===== src/rtl/ex_hazard_sequencer_pkg.sv =====
// Shared definitions for the EX-stage hazard and multi-cycle sequencer.
package ex_hazard_sequencer_pkg;

  typedef enum logic {
    RUN  = 1'b0,
    BUSY = 1'b1
  } seq_state_t;

  localparam logic [4:0] ZERO_REG           = 5'd0;
  localparam int         MDU_CYCLES_DEFAULT = 4;

endpackage


===== src/rtl/ex_hazard_sequencer_if.sv =====
// Pipeline-side signals seen by the hazard sequencer; master drives pipeline status, slave drives controls.
interface ex_hazard_sequencer_if #(
  parameter int CNT_W = 32
);

  logic [4:0]       id_rs;
  logic [4:0]       id_rt;
  logic             id_uses_rt;
  logic             ex_mem_read;
  logic [4:0]       ex_dest;
  logic             ex_mdu_op;
  logic             mem_branch;
  logic             mem_zero;

  logic             pc_write;
  logic             pc_src;
  logic             ifid_write;
  logic             ifid_flush;
  logic             idex_hold;
  logic             idex_flush;
  logic             exmem_flush;
  logic             mdu_busy;
  logic             mdu_done;
  logic             mdu_abort;
  logic [CNT_W-1:0] stall_cycles;

  modport master (
    output id_rs, id_rt, id_uses_rt, ex_mem_read, ex_dest, ex_mdu_op, mem_branch, mem_zero,
    input  pc_write, pc_src, ifid_write, ifid_flush, idex_hold, idex_flush, exmem_flush,
           mdu_busy, mdu_done, mdu_abort, stall_cycles
  );

  modport slave (
    input  id_rs, id_rt, id_uses_rt, ex_mem_read, ex_dest, ex_mdu_op, mem_branch, mem_zero,
    output pc_write, pc_src, ifid_write, ifid_flush, idex_hold, idex_flush, exmem_flush,
           mdu_busy, mdu_done, mdu_abort, stall_cycles
  );

endinterface


===== src/rtl/ex_hazard_sequencer_hazard_detect.sv =====
// Load-use detector: a load in EX whose destination feeds a source of the instruction in ID.
module hazard_detect
  import ex_hazard_sequencer_pkg::*;
(
  input  logic [4:0] id_rs,
  input  logic [4:0] id_rt,
  input  logic       id_uses_rt,
  input  logic       ex_mem_read,
  input  logic [4:0] ex_dest,
  output logic       lu
);

  // Writes to the zero register never create a real dependency.
  assign lu = ex_mem_read && (ex_dest != ZERO_REG) &&
              ((ex_dest == id_rs) || (id_uses_rt && (ex_dest == id_rt)));

endmodule


===== src/rtl/ex_hazard_sequencer.sv =====
// Hazard/MDU sequencer: drives front-end enables and flushes, and counts stall cycles.
module ex_hazard_sequencer
  import ex_hazard_sequencer_pkg::*;
#(
  parameter int MDU_CYCLES = MDU_CYCLES_DEFAULT,
  parameter int CNT_W      = 32
) (
  input  logic                 clk,
  input  logic                 rst,
  ex_hazard_sequencer_if.slave bus
);

  localparam logic [3:0] MDU_LOAD = 4'(MDU_CYCLES - 2);

  seq_state_t       state, state_n;
  logic [3:0]       cnt, cnt_n;
  logic [CNT_W-1:0] stall_q;
  logic             lu;
  logic             br_taken;

  logic pc_write, pc_src, ifid_write, ifid_flush, idex_hold, idex_flush, exmem_flush;
  logic mdu_busy, mdu_done, mdu_abort;

  hazard_detect u_hazard_detect (
    .id_rs       (bus.id_rs),
    .id_rt       (bus.id_rt),
    .id_uses_rt  (bus.id_uses_rt),
    .ex_mem_read (bus.ex_mem_read),
    .ex_dest     (bus.ex_dest),
    .lu          (lu)
  );

  assign br_taken = bus.mem_branch && bus.mem_zero;

  always_ff @(posedge clk) begin
    if (rst) begin
      state   <= RUN;
      cnt     <= 4'd0;
      stall_q <= '0;
    end else begin
      state <= state_n;
      cnt   <= cnt_n;
      if (!pc_write && (stall_q != '1)) begin
        stall_q <= stall_q + 1'b1;
      end
    end
  end

  // Priority: reset, taken branch, MDU occupancy, load-use, free run.
  always_comb begin
    state_n     = state;
    cnt_n       = cnt;
    pc_write    = 1'b1;
    pc_src      = 1'b0;
    ifid_write  = 1'b1;
    ifid_flush  = 1'b0;
    idex_hold   = 1'b0;
    idex_flush  = 1'b0;
    exmem_flush = 1'b0;
    mdu_busy    = 1'b0;
    mdu_done    = 1'b0;
    mdu_abort   = 1'b0;

    if (rst) begin
      pc_write    = 1'b0;
      ifid_write  = 1'b0;
      ifid_flush  = 1'b1;
      idex_flush  = 1'b1;
      exmem_flush = 1'b1;
    end else if (br_taken) begin
      pc_src      = 1'b1;
      ifid_write  = 1'b0;
      ifid_flush  = 1'b1;
      idex_flush  = 1'b1;
      exmem_flush = 1'b1;
      if ((state == BUSY) || bus.ex_mdu_op) begin
        mdu_abort = 1'b1;
        state_n   = RUN;
        cnt_n     = 4'd0;
      end
    end else if (state == BUSY) begin
      mdu_busy = 1'b1;
      if (cnt == 4'd0) begin
        // Final cycle: release holds and ignore ex_mdu_op so the same op does not restart.
        mdu_done = 1'b1;
        state_n  = RUN;
      end else begin
        pc_write    = 1'b0;
        ifid_write  = 1'b0;
        idex_hold   = 1'b1;
        exmem_flush = 1'b1;
        cnt_n       = cnt - 4'd1;
      end
    end else if (bus.ex_mdu_op) begin
      mdu_busy    = 1'b1;
      pc_write    = 1'b0;
      ifid_write  = 1'b0;
      idex_hold   = 1'b1;
      exmem_flush = 1'b1;
      state_n     = BUSY;
      cnt_n       = MDU_LOAD;
    end else if (lu) begin
      pc_write   = 1'b0;
      ifid_write = 1'b0;
      idex_flush = 1'b1;
    end
  end

  assign bus.pc_write     = pc_write;
  assign bus.pc_src       = pc_src;
  assign bus.ifid_write   = ifid_write;
  assign bus.ifid_flush   = ifid_flush;
  assign bus.idex_hold    = idex_hold;
  assign bus.idex_flush   = idex_flush;
  assign bus.exmem_flush  = exmem_flush;
  assign bus.mdu_busy     = mdu_busy;
  assign bus.mdu_done     = mdu_done;
  assign bus.mdu_abort    = mdu_abort;
  assign bus.stall_cycles = stall_q;

endmodule


===== src/flat_wrapper.sv =====
// flat-port wrapper written by rule: the top's interface ports become plain ports
module ex_hazard_sequencer_flat import ex_hazard_sequencer_pkg::*;
#(
  parameter int MDU_CYCLES = MDU_CYCLES_DEFAULT,
  parameter int CNT_W      = 32
)
  (clk, rst, bus_id_rs, bus_id_rt, bus_id_uses_rt, bus_ex_mem_read, bus_ex_dest, bus_ex_mdu_op, bus_mem_branch, bus_mem_zero, bus_pc_write, bus_pc_src, bus_ifid_write, bus_ifid_flush, bus_idex_hold, bus_idex_flush, bus_exmem_flush, bus_mdu_busy, bus_mdu_done, bus_mdu_abort, bus_stall_cycles);
  ex_hazard_sequencer_if #(.CNT_W(CNT_W)) bus_i ();
  input  logic clk;
  input  logic rst;
  input wire logic [$bits(bus_i.id_rs)-1:0] bus_id_rs;
  input wire logic [$bits(bus_i.id_rt)-1:0] bus_id_rt;
  input wire logic [$bits(bus_i.id_uses_rt)-1:0] bus_id_uses_rt;
  input wire logic [$bits(bus_i.ex_mem_read)-1:0] bus_ex_mem_read;
  input wire logic [$bits(bus_i.ex_dest)-1:0] bus_ex_dest;
  input wire logic [$bits(bus_i.ex_mdu_op)-1:0] bus_ex_mdu_op;
  input wire logic [$bits(bus_i.mem_branch)-1:0] bus_mem_branch;
  input wire logic [$bits(bus_i.mem_zero)-1:0] bus_mem_zero;
  output wire logic [$bits(bus_i.pc_write)-1:0] bus_pc_write;
  output wire logic [$bits(bus_i.pc_src)-1:0] bus_pc_src;
  output wire logic [$bits(bus_i.ifid_write)-1:0] bus_ifid_write;
  output wire logic [$bits(bus_i.ifid_flush)-1:0] bus_ifid_flush;
  output wire logic [$bits(bus_i.idex_hold)-1:0] bus_idex_hold;
  output wire logic [$bits(bus_i.idex_flush)-1:0] bus_idex_flush;
  output wire logic [$bits(bus_i.exmem_flush)-1:0] bus_exmem_flush;
  output wire logic [$bits(bus_i.mdu_busy)-1:0] bus_mdu_busy;
  output wire logic [$bits(bus_i.mdu_done)-1:0] bus_mdu_done;
  output wire logic [$bits(bus_i.mdu_abort)-1:0] bus_mdu_abort;
  output wire logic [$bits(bus_i.stall_cycles)-1:0] bus_stall_cycles;
  assign bus_i.id_rs = bus_id_rs;
  assign bus_i.id_rt = bus_id_rt;
  assign bus_i.id_uses_rt = bus_id_uses_rt;
  assign bus_i.ex_mem_read = bus_ex_mem_read;
  assign bus_i.ex_dest = bus_ex_dest;
  assign bus_i.ex_mdu_op = bus_ex_mdu_op;
  assign bus_i.mem_branch = bus_mem_branch;
  assign bus_i.mem_zero = bus_mem_zero;
  assign bus_pc_write = bus_i.pc_write;
  assign bus_pc_src = bus_i.pc_src;
  assign bus_ifid_write = bus_i.ifid_write;
  assign bus_ifid_flush = bus_i.ifid_flush;
  assign bus_idex_hold = bus_i.idex_hold;
  assign bus_idex_flush = bus_i.idex_flush;
  assign bus_exmem_flush = bus_i.exmem_flush;
  assign bus_mdu_busy = bus_i.mdu_busy;
  assign bus_mdu_done = bus_i.mdu_done;
  assign bus_mdu_abort = bus_i.mdu_abort;
  assign bus_stall_cycles = bus_i.stall_cycles;
  ex_hazard_sequencer #(.MDU_CYCLES(MDU_CYCLES), .CNT_W(CNT_W)) u_core (.clk(clk), .rst(rst), .bus(bus_i));
endmodule

===== config.mk =====
export PLATFORM = ihp-sg13g2
export DESIGN_NAME = ex_hazard_sequencer_flat
export DESIGN_NICKNAME = d
export VERILOG_FILES = /design/src/rtl/ex_hazard_sequencer_pkg.sv /design/src/rtl/ex_hazard_sequencer_if.sv /design/src/rtl/ex_hazard_sequencer_hazard_detect.sv /design/src/rtl/ex_hazard_sequencer.sv /design/src/flat_wrapper.sv
export SDC_FILE = /design/constraint.sdc
export NUM_CORES = 1
export LEC_CHECK = 0
export ABC_CLOCK_PERIOD_IN_PS = 2800
export BUFFER_PORTS_ARGS = -buffer_cell sg13g2_buf_2
export CORE_AREA = 24 24 125 128
export DETAILED_ROUTE_END_ITERATION = 10
export DIE_AREA = 0 0 149 152
export GPL_ROUTABILITY_DRIVEN = 1
export GPL_TIMING_DRIVEN = 0
export PLACE_DENSITY = 0.66
export SLEW_MARGIN = 0
export SYNTH_ARGS = -nofsm -noshare
export SYNTH_HDL_FRONTEND = slang
export SYNTH_SLANG_ARGS = --single-unit
export TNS_END_PERCENT = 30

===== constraint.sdc =====
create_clock -name clk -period 2.8 [get_ports clk]
set_clock_uncertainty 0.15 [all_clocks]
set_input_delay 0.56 -clock clk [delete_from_list [all_inputs] [get_ports clk]]
set_output_delay 0.56 -clock clk [all_outputs]
set_load 0.005 [all_outputs]

==> qor_table.md, run 1 <==
| Parameter | This run |
|---|---|
| Metal4 Resource Use GR | 0% |
| GR Util Metal2 | 14.9% |
| Initial core utilization | 44.4% |
| Total CTS buffers | 9 |
| Peak VDD IR | 3.48 mV |
| # nets final | 434 |
| Number of antenna violations at the first check in global routing | 0 |
| Detailed Place HPWL | 7860 microns |
| Synthesized area per cell | 15.1 sq um |
| Overall fraction of global-route tracks in use | 5.89% |
| Number of endpoints failing setup at the final stage | 0 |
| Cell taking the most area after synthesis | sg13g2_dfrbpq_1 |
| Clock tree from TritonCTS | built |
| Timing-limited maximum frequency | 408 MHz |
| Number of cells on the worst reg-to-reg path | 13 |
| Final Hold Viols | 0 |
| Post-route antenna net violation count | 0 |
| Count of hold buffers inserted by post-cts repair | 0 |
| Post-layout min period | 2.45 ns |
| Number of instances in the placed design | 401 |
| Post-Place Setup Slack | 0.298 ns |
| Clock root buffer master | sg13g2_buf_4 |
| Slew of the pin with the lowest slew margin | 0.354 ns |
| Data arrival time of the critical path | 1.74 ns |
| Pre-Repair DR Iteration Count | 4 |
| Post-CTS sizing | 0 |
| Final max-slew violation count | 0 |
| Cells traversed along the worst timing path | buf_2 -> xor2_1 -> nor4_2 -> a22oi_1 -> o21ai_1 -> a21oi_1 -> buf_2 |
| Final Wtd Congestion | 0.572 |
| Per-cell via count in the routed design | 5.59 |
| WP depth | 7 |
| Area enclosed by the die boundary | 22600 sq um |
| Vias in the first global route | 2351 |
| LEAKAGE | 0.295 uW |
| Die H | 152 microns |
| Tap cell instance count | 0 |
| Count of unique library cells instantiated by Yosys | 35 |
| Metal4 wire len | 99 microns |
| Quantity of I/O buffers inserted on ports | 63 |
| Wire length of the first global-routing pass | 15100 microns |
| Count of buffering cells on the critical path with inverters included | 2 |
| Fraction of Metal3 tracks used by global routing | 9.19% |
| RSZ-0062 raised after global routing | false |
| Hold path cells | 1 |
| Capturing element type of the critical path | primary output |
| Post-synthesis instance area | 4400 sq um |
| Standard-cell rows | 26 |
| Sequential standard cell area | 1810 sq um |
| Die width | 149 microns |
| Layout cell share with drive strength beyond 1 | 21.5% |
| H-Tree Level Count | 3 |
| Cell count after synthesis | 291 |
| WS Path Type | primary input to primary output |
| Clock transition at path regs | 0.04 ns |
| Run status | finished, final reports clean |
| Metal3 wirelength from detailed routing | 4290 microns |
| Yosys warnings | 1 |
| Total via count after detailed routing | 2310 |
| Post-layout worst setup margin | 0.349 ns |
| Post-placement cell area | 5310 sq um |
| Latest clock arrival within the worst-skew pair | 0.23 ns |
| Areal power density over the cells | 199 nW/um^2 |
| Largest net degree at the start of global routing | 9 |
| Final non-filler cell area | 5460 sq um |
| Peak fanout along the critical path | 7 |
| Critical path required time | 2.09 ns |
| Number of fill cells in the layout | 595 |
| Critical path's most frequent cell | sg13g2_buf_2 |
| Pins over their fanout limit | 0 |
| Count of max-cap constraint violations | 0 |
| Worst relative slew slack | 85.9% |
| Aggregate negative setup slack | 0 ns |
| Maximum clock insertion buffer count | 2 |
| Highest cell delay on the worst timing path | 0.35 ns |
| DRT Metal2 WL | 5260 microns |
| Drt wl/cell | 23.4 microns |
| Library cell contributing the largest single delay on the critical path | sg13g2_o21ai_1 |
| Antenna Diode Count | 0 |
| Ports placed on the boundary | 64 |
| Top cell type's share of synthesized area | 41.2% |
| Largest delay share family, worst path | compound AO/OA/AOI/OAI gates |
| Fraction of the yosys area taken by sequential cells | 41.2% |
| Period utilisation layout | 87.5% |
| Startpoint class of the critical path | primary input |
| Sum of routed wire length over all layers | 9640 microns |
| Combined area of the multi-input logic cells | 2320 sq um |
| Layer with the highest usage after global routing | Metal2 |
| Buffer count from post-CTS setup fixing | 0 |
| Number of storage elements in the synthesis netlist | 37 |
| Leading cell types by total area after synthesis | sg13g2_dfrbpq_1 41%, sg13g2_a21o_1 5.8%, sg13g2_nand3_1 5.8% |
| Area growth from synthesis to layout | 24.1% |
| Core box area | 9910 sq um |
| Initial DRC count | 139 |
| CTS sink count | 37 |
| Min-delay worst type | flop to flop |
| # DRC | 0 |
| Non-Filler Instances | 413 |
| Global route total overflow | 0 |
==> cell usage after synthesis, drive strengths merged <==
library cell and n:
and3 3, and4 5, a22oi 5, nor3 12, inv 23, o21ai 5
nor4 11, xor2 9, nand3 28, a221oi 6, mux2 10, xnor2 4
dfrbpq 37, nand4 11, nor2 27, nor2b 14, or2 4, nand2 10
a21oi 23, tiehi 1, buf 10, and2 12, dlygate4sd2 1, a21o 20
==> power by group <==
part	internal (uW)	switching, uW
sequential	723	5.79
clock	121	125
combinational	45.1	67.3
==> per-stage QoR <==
step	hold WS (ns)	util [%]	total power [uW]
floorplan	0.120	-	801
global placement	0.143	52.8	842
detailed placement	0.143	53.6	849
CTS	0.154	55.1	1090
global route	0.165	55.1	1130
finish	0.156	55.1	1090
==> sequential cells by signal, summed over array words and instances, names as in the netlist <==
signal / cells
u_core.cnt: 4
u_core.state: 1
u_core.bus.stall_cycles: 32
==> worst register-to-register path: stages, from the launching register on <==
cell and delay [ns]:
sg13g2_dfrbpq_1 0.20, sg13g2_buf_8 0.07, sg13g2_buf_1 0.15, sg13g2_nor2_1 0.11, sg13g2_buf_1 0.16, sg13g2_a21oi_1 0.16
sg13g2_a21oi_2 0.12, sg13g2_a221oi_1 0.17, sg13g2_buf_2 0.13, sg13g2_buf_1 0.19, sg13g2_buf_2 0.15, sg13g2_buf_1 0.18
sg13g2_nand3_1 0.12, sg13g2_a21oi_1 0.10
==> final cells by class <==
type	count	area share [%]
Tie cell	37	4.92
Timing Repair Buffer	74	11.9
Inverter	23	2.33
Buffer	11	2.49
Clock buffer	9	2.39
Multi-Input combinational cell	219	42.4
Sequential cell	37	33.2
Clock inverter	3	0.299
==> path summary, 6_finish.rpt <==
kind                                      from                          to  slack, ns
worst max-delay path            bus_ex_dest[4]              bus_ifid_write       0.35
worst min-delay path             u_core.cnt[3]               u_core.cnt[3]       0.16
worst max register to register    u_core.state  u_core.bus.stall_cycles[2]       0.53
worst min register to register   u_core.cnt[3]               u_core.cnt[3]       0.16
==> cells by family after synthesis <==
family | count (synthesis) | share of synthesized area [%]
AO/OA/AOI/OAI | 59 | 14.9
XOR/XNOR | 13 | 4.29
buffers and inverters | 34 | 5.98
flip-flops | 37 | 41.2
multiplexers | 10 | 4.13
other | 1 | 0.165
AND/OR/NAND/NOR | 137 | 29.3
==> cell usage in the layout (no fill, tap or decap), types with 11 or more instances in the layout <==
cell              n
sg13g2_buf_2     65
sg13g2_nor2_1    27
sg13g2_buf_1     14
sg13g2_dfrbpq_1  37
sg13g2_buf_4     13
sg13g2_a21oi_1   22
sg13g2_and2_1    11
sg13g2_a21o_1    20
sg13g2_inv_1     25
sg13g2_nand3_1   28
sg13g2_nand4_1   11
sg13g2_nor2b_1   14
sg13g2_tiehi     37
==> per-layer routing <==
| metal | part of all wire (%) | vias up |
|---|---|---|
| Metal5 | 0 | - |
| Metal4 | 1.0 | 0 |
| Metal3 | 44 | 38 |
| Metal2 | 55 | 1002 |
| Metal1 | - | 1270 |
Power figures use the tool's default switching activity.
==> run 2, diff against run 1 <==
--- a/config.mk
+++ b/config.mk
@@ -5,14 +5,15 @@
 export SDC_FILE = /design/constraint.sdc
 export NUM_CORES = 1
 export LEC_CHECK = 0
+export ABC_AREA = 1
 export ABC_CLOCK_PERIOD_IN_PS = 2800
 export BUFFER_PORTS_ARGS = -buffer_cell sg13g2_buf_2
-export CORE_AREA = 24 24 125 128
+export CORE_AREA = 24 24 123 126
 export DETAILED_ROUTE_END_ITERATION = 10
-export DIE_AREA = 0 0 149 152
+export DIE_AREA = 0 0 147 150
 export GPL_ROUTABILITY_DRIVEN = 1
 export GPL_TIMING_DRIVEN = 0
-export PLACE_DENSITY = 0.66
+export PLACE_DENSITY = 0.65
 export SLEW_MARGIN = 0
 export SYNTH_ARGS = -nofsm -noshare
 export SYNTH_HDL_FRONTEND = slang
==> run 2 against run 1 <==
Global-route usage increased by 0.25 points. Flip-flop and latch count unchanged. Clock power is essentially flat. Design area down 2.9%. Maximum frequency decreased by 6.6%. Synthesized cell count is 7.9% higher. Register-to-register slack got worse by 0.32 ns. Critical path type unchanged.
==> qor_table.md, run 2 <==
| Parameter | This run |
|---|---|
| Run status | finished, final reports clean |
| WS Path Type | primary input to primary output |
| Non-Filler Instances | 446 |
| Detailed Place HPWL | 7690 microns |
| Leading cell types by total area after synthesis | sg13g2_dfrbpq_1 44%, sg13g2_nand2_1 11%, sg13g2_nor2_1 7.7% |
| Sum of routed wire length over all layers | 9450 microns |
| Most used DFF post-synth | sg13g2_dfrbpq_1 |
| Aggregate negative setup slack | 0 ns |
| Slew of the pin with the lowest slew margin | 0.213 ns |
| Timing-limited maximum frequency | 381 MHz |
| Worst relative slew slack | 91.5% |
| Latest clock arrival within the worst-skew pair | 0.23 ns |
| Layout cell share with drive strength beyond 1 | 21.3% |
| Cell count after synthesis | 314 |
| NetSw | 199 uW |
| Top cell type's share of synthesized area | 43.7% |
| Ranking of synthesized cells by instance count | 63 x sg13g2_nand2_1, 44 x sg13g2_nor2_1, 40 x sg13g2_inv_1, 37 x sg13g2_dfrbpq_1, 31 x sg13g2_a21oi_1 |
| Logic pwr share | 10.2% |
| Clock root buffer master | sg13g2_buf_4 |
| Die width | 147 microns |
| # nets final | 467 |
| Data arrival time of the critical path | 1.91 ns |
| Pins over their fanout limit | 0 |
| RSZ-0062 raised after global routing | true |
| CTS sink count | 37 |
| Overall fraction of global-route tracks in use | 6.15% |
| Post-synthesis instance area | 4140 sq um |
| Areal power density over the cells | 207 nW/um^2 |
| Most frequent cell after synthesis | sg13g2_nand2_1 |
| Wire length of the first global-routing pass | 14900 microns |
| Count of hold buffers inserted by post-cts repair | 0 |
| Number of fill cells in the layout | 590 |
| Number of storage elements in the synthesis netlist | 37 |
| Number of antenna violations at the first check in global routing | 0 |
| Ports placed on the boundary | 64 |
| Startpoint class of the critical path | primary input |
| Cell taking the most area after synthesis | sg13g2_dfrbpq_1 |
| Switching power as a share of total power | 18.1% |
| Capturing element type of the critical path | primary output |
| Clock network power share | 22.4% |
| Tap cell instance count | 0 |
| Area growth from synthesis to layout | 27.9% |
| Per-cell via count in the routed design | 5.15 |
| Critical path required time | 2.09 ns |
| Count of unique library cells instantiated by Yosys | 23 |
| Clock transition at path regs | 0.04 ns |
| Peak VDD IR | 3.61 mV |
| Drt wl/cell | 21.2 microns |
| H-Tree Level Count | 3 |
| Commonest non-fill, non-tap cells in the layout | 70 x sg13g2_buf_2, 62 x sg13g2_nand2_1, 44 x sg13g2_nor2_1 |
| Final Wtd Congestion | 0.585 |
| Global route total overflow | 0 |
| Most frequent standard cell in the layout excluding fill and tap cells | sg13g2_buf_2 |
| Largest net degree at the start of global routing | 9 |
| Synthesized area per cell | 13.2 sq um |
| Die H | 150 microns |
| Vias in the first global route | 2346 |
| Peak fanout along the critical path | 8 |
| Post-layout min period | 2.62 ns |
| Final max-slew violation count | 0 |
| Period utilisation layout | 93.7% |
| Initial DRC count | 179 |
| Core box area | 9720 sq um |
| Total CTS buffers | 9 |
| Number of instances in the placed design | 422 |
| Flip-flop count of the largest register after layout | 32 |
| Final core area utilization | 54.5% |
| Fraction of the yosys area taken by sequential cells | 43.7% |
| # DRC | 0 |
| Quantity of I/O buffers inserted on ports | 63 |
| Yosys warnings | 1 |
| Sequential share of power | 67.5% |
| Pre-Repair DR Iteration Count | 4 |
| Area enclosed by the die boundary | 22100 sq um |
| LEAKAGE | 0.291 uW |
| Number of endpoints failing setup at the final stage | 0 |
| Initial core utilization | 42.6% |
| Count of max-cap constraint violations | 0 |
| Post-route antenna net violation count | 0 |
| Final Hold Viols | 0 |
| Clock tree from TritonCTS | built |
| Min-delay worst type | flop to flop |
| Maximum clock insertion buffer count | 2 |
| Total via count after detailed routing | 2299 |
| Antenna Diode Count | 0 |
| Standard-cell rows | 26 |
| Internal Pwr Total | 898 uW |
==> run 2: worst paths after layout <==
kind         slack, ns  depth (start not counted)                        from                     endpoint
max reg2reg       0.21                         19  u_core.bus.stall_cycles[0]  u_core.bus.stall_cycles[17]
min reg2reg       0.14                          2               u_core.cnt[3]                u_core.cnt[3]
min               0.14                          2               u_core.cnt[3]                u_core.cnt[3]
max               0.18                         12              bus_ex_dest[4]                 bus_pc_write
==> run 2: power groups by stage <==
stage | Clock, uW | Sequential, uW | Combinational, uW
3_3_place_gp | 0 | 748 | 104
2_1_floorplan | 0 | 747 | 63.7
3_5_place_dp | 0 | 748 | 110
4_1_cts | 257 | 739 | 111
6_report | 246 | 740 | 111
5_1_grt | 281 | 741 | 126
==> run 2: logic make-up (layout without fill, tap and decap cells) <==
group	after synthesis	in the layout	share of synthesized area (%)
AND/OR/NAND/NOR	179	179	36.6
buffers and inverters	49	145	7.27
flip-flops	37	37	43.7
AO/OA/AOI/OAI	35	35	7.66
XOR/XNOR	13	13	4.55
other	1	37	0.175
==> run 2: area by class of cell <==
class                   instances  area, sq um  area share, %
clock inverters                 3         16.3          0.308
repair buffers                 84          740           14.0
multi-input cells             227         2030           38.2
plain buffers                   9         83.5           1.57
flip-flops and latches         37         1820           34.3
inverters                      40          218           4.11
clock buffers                   9          131           2.46
tie cells                      37          269           5.07
==> run 2: per-layer routing <==
| layer | GRT usage [%] | vias up | wire length, microns |
|---|---|---|---|
| Metal1 | - | 1267 | - |
| Metal2 | 14.2 | 1002 | 4680 |
| Metal3 | 10.7 | 30 | 4620 |
| Metal4 | 0 | 0 | 145 |
| Metal5 | 0 | - | 0 |
==> run 2: critical path, stage by stage <==
cell,delay [ns]
sg13g2_buf_2,0.07
sg13g2_inv_1,0.04
sg13g2_nand2_1,0.04
sg13g2_nand4_1,0.13
sg13g2_nor4_1,0.13
sg13g2_a21oi_1,0.06
sg13g2_nand3b_1,0.15
sg13g2_o21ai_1,0.15
sg13g2_nand2_2,0.16
sg13g2_buf_1,0.14
sg13g2_buf_1,0.17
sg13g2_buf_2,0.12
==> run 2: through the flow <==
stage / hold slack [ns] / total power (uW) / instance area [sq um] / worst slack (ns)
floorplan: 0.110 / 810 / 4410 / 0.619
global placement: 0.121 / 852 / 4980 / 0.165
detailed placement: 0.127 / 859 / 5040 / 0.0918
CTS: 0.138 / 1110 / 5190 / 0.0693
global route: 0.157 / 1150 / 5300 / -0.0399
finish: 0.137 / 1100 / 5300 / 0.175
==> run 2: timing repair <==
action / in CTS / in global routing
setup buffers: 0 / 12
setup endpoints to repair: 0 / 33
gates resized for setup: 0 / 6
==> run 3, diff against run 2 <==
--- a/config.mk
+++ b/config.mk
@@ -5,12 +5,11 @@
 export SDC_FILE = /design/constraint.sdc
 export NUM_CORES = 1
 export LEC_CHECK = 0
-export ABC_AREA = 1
 export ABC_CLOCK_PERIOD_IN_PS = 2800
 export BUFFER_PORTS_ARGS = -buffer_cell sg13g2_buf_2
-export CORE_AREA = 24 24 123 126
+export CORE_AREA = 24 24 121 133
 export DETAILED_ROUTE_END_ITERATION = 10
-export DIE_AREA = 0 0 147 150
+export DIE_AREA = 0 0 145 157
 export GPL_ROUTABILITY_DRIVEN = 1
 export GPL_TIMING_DRIVEN = 0
 export PLACE_DENSITY = 0.65
==> run 3 against run 2 <==
Sequential power is 1% lower. Flip-flop and latch count is the same. Routed wire length rose by 3.1%.
==> qor_table.md, run 3 (synthesis results as in run 1) <==
| Parameter | This run |
|---|---|
| Peak VDD IR | 1.53 mV |
| Post-CTS sizing | 0 |
| # DRC | 0 |
| Initial DRC count | 203 |
| WS Path Type | primary input to primary output |
| Commonest non-fill, non-tap cells in the layout | 65 x sg13g2_buf_2, 37 x sg13g2_dfrbpq_1, 37 x sg13g2_tiehi |
| Startpoint class of the critical path | primary input |
| Buffer count from post-CTS setup fixing | 0 |
| H-Tree Level Count | 3 |
| Areal power density over the cells | 200 nW/um^2 |
| Drt wl/cell | 23.6 microns |
| Internal Pwr Total | 889 uW |
| Clock root buffer master | sg13g2_buf_4 |
| Number of antenna violations at the first check in global routing | 0 |
| Area growth from synthesis to layout | 24.1% |
| Core box area | 10300 sq um |
| Slew of the pin with the lowest slew margin | 0.351 ns |
| Antenna Diode Count | 0 |
| Sequential standard cell area | 1810 sq um |
| Post-layout worst setup margin | 0.337 ns |
| Peak fanout along the critical path | 7 |
| LEAKAGE | 0.317 uW |
| Final Hold Viols | 0 |
| Wire length of the first global-routing pass | 15400 microns |
| Largest net degree at the start of global routing | 9 |
| Count of max-cap constraint violations | 0 |
| Count of hold buffers inserted by post-cts repair | 0 |
| Aggregate negative setup slack | 0 ns |
| Combined area of the multi-input logic cells | 2320 sq um |
| Pre-Repair DR Iteration Count | 4 |
| Overall fraction of global-route tracks in use | 6.06% |
| Post-layout min period | 2.46 ns |
| Switching power as a share of total power | 18.4% |
| Worst setup slack for register-to-register paths | 0.56 ns |
| Die width | 145 microns |
| Sequential share of power | 66.9% |
| Die H | 157 microns |
| # nets final | 434 |
| NetSw | 201 uW |
| Final max-slew violation count | 0 |
| Pins over their fanout limit | 0 |
| Final non-filler cell area | 5460 sq um |
| Critical path required time | 2.09 ns |
| Most frequent standard cell in the layout excluding fill and tap cells | sg13g2_buf_2 |
| Logic pwr share | 10.2% |
| Clock transition at path regs | 0.05 ns |
| Detailed Place HPWL | 7950 microns |
| Post-Place Setup Slack | 0.296 ns |
| Area enclosed by the die boundary | 22800 sq um |
| Timing-limited maximum frequency | 406 MHz |
| Quantity of I/O buffers inserted on ports | 63 |
| Clock tree from TritonCTS | built |
| Data arrival time of the critical path | 1.75 ns |
| Maximum clock insertion buffer count | 2 |
| Number of fill cells in the layout | 626 |
| Total CTS buffers | 9 |
| Per-cell via count in the routed design | 5.66 |
| Post-route antenna net violation count | 0 |
| Final Wtd Congestion | 0.563 |
| Total via count after detailed routing | 2338 |
| Run status | finished, final reports clean |
| Initial core utilization | 42.9% |
| Tap cell instance count | 0 |
| Post-placement cell area | 5310 sq um |
| Min-delay worst type | flop to flop |
| Vias in the first global route | 2430 |
| Period utilisation layout | 88.0% |
| Latest clock arrival within the worst-skew pair | 0.23 ns |
| Flip-flop count of the largest register after layout | 32 |
| Ports placed on the boundary | 64 |
| Sum of routed wire length over all layers | 9750 microns |
| RSZ-0062 raised after global routing | false |
| Global route total overflow | 0 |
| Worst relative slew slack | 86.0% |
| Clock network power share | 22.9% |
| Capturing element type of the critical path | primary output |
| Standard-cell rows | 28 |
| CTS sink count | 37 |
| Layout cell share with drive strength beyond 1 | 21.5% |
| Number of endpoints failing setup at the final stage | 0 |
## run 3: worst paths after layout
path / startpoint / endpoint / cells past startpoint
max: bus_ex_dest[4] / bus_ifid_write / 7
min: u_core.cnt[3] / u_core.cnt[3] / 1
max reg2reg: u_core.state / u_core.bus.stall_cycles[1] / 13
min reg2reg: u_core.cnt[3] / u_core.cnt[3] / 1
## run 3: layout make-up
| type | count | area share, % |
|---|---|---|
| clock inverters | 3 | 0.299 |
| multi-input cells | 219 | 42.4 |
| clock buffers | 9 | 2.39 |
| inverters | 23 | 2.33 |
| plain buffers | 11 | 2.49 |
| tie cells | 37 | 4.92 |
| repair buffers | 74 | 11.9 |
| flip-flops and latches | 37 | 33.2 |
## run 3: per-layer routing
metal	vias up	part of all wire, %	wire length [microns]	GRT usage, %
Metal3	41	46	4480	9.87
Metal1	1270	-	-	-
Metal5	-	0.092	9	0
Metal2	1025	52	5050	15.0
Metal4	2	2.1	209	0
## run 3: critical path: stages
cell and delay (ns):
sg13g2_buf_2 0.08, sg13g2_xor2_1 0.12, sg13g2_nor4_2 0.16, sg13g2_a22oi_1 0.24
sg13g2_o21ai_1 0.37, sg13g2_a21oi_1 0.13, sg13g2_buf_2 0.10
## run 3: metrics by stage
| stage | hold WS, ns | instances | util [%] | power (uW) |
|---|---|---|---|---|
| 3_3_place_gp | 0.142 | 390 | 51.0 | 841 |
| 2_1_floorplan | 0.120 | 327 | - | 801 |
| 4_1_cts | 0.157 | 413 | 53.2 | 1100 |
| 6_report | 0.149 | 413 | 53.2 | 1090 |
| 3_5_place_dp | 0.143 | 401 | 51.8 | 849 |
| 5_1_grt | 0.171 | 413 | 53.2 | 1140 |
## run 3: power groups by stage
stage	sequential, uW	combinational, uW	clock (uW)
after floorplan	737	64.2	0
after global placement	738	104	0
after detailed placement	738	111	0
after CTS	729	112	261
after global routing	729	126	282
final	729	111	249
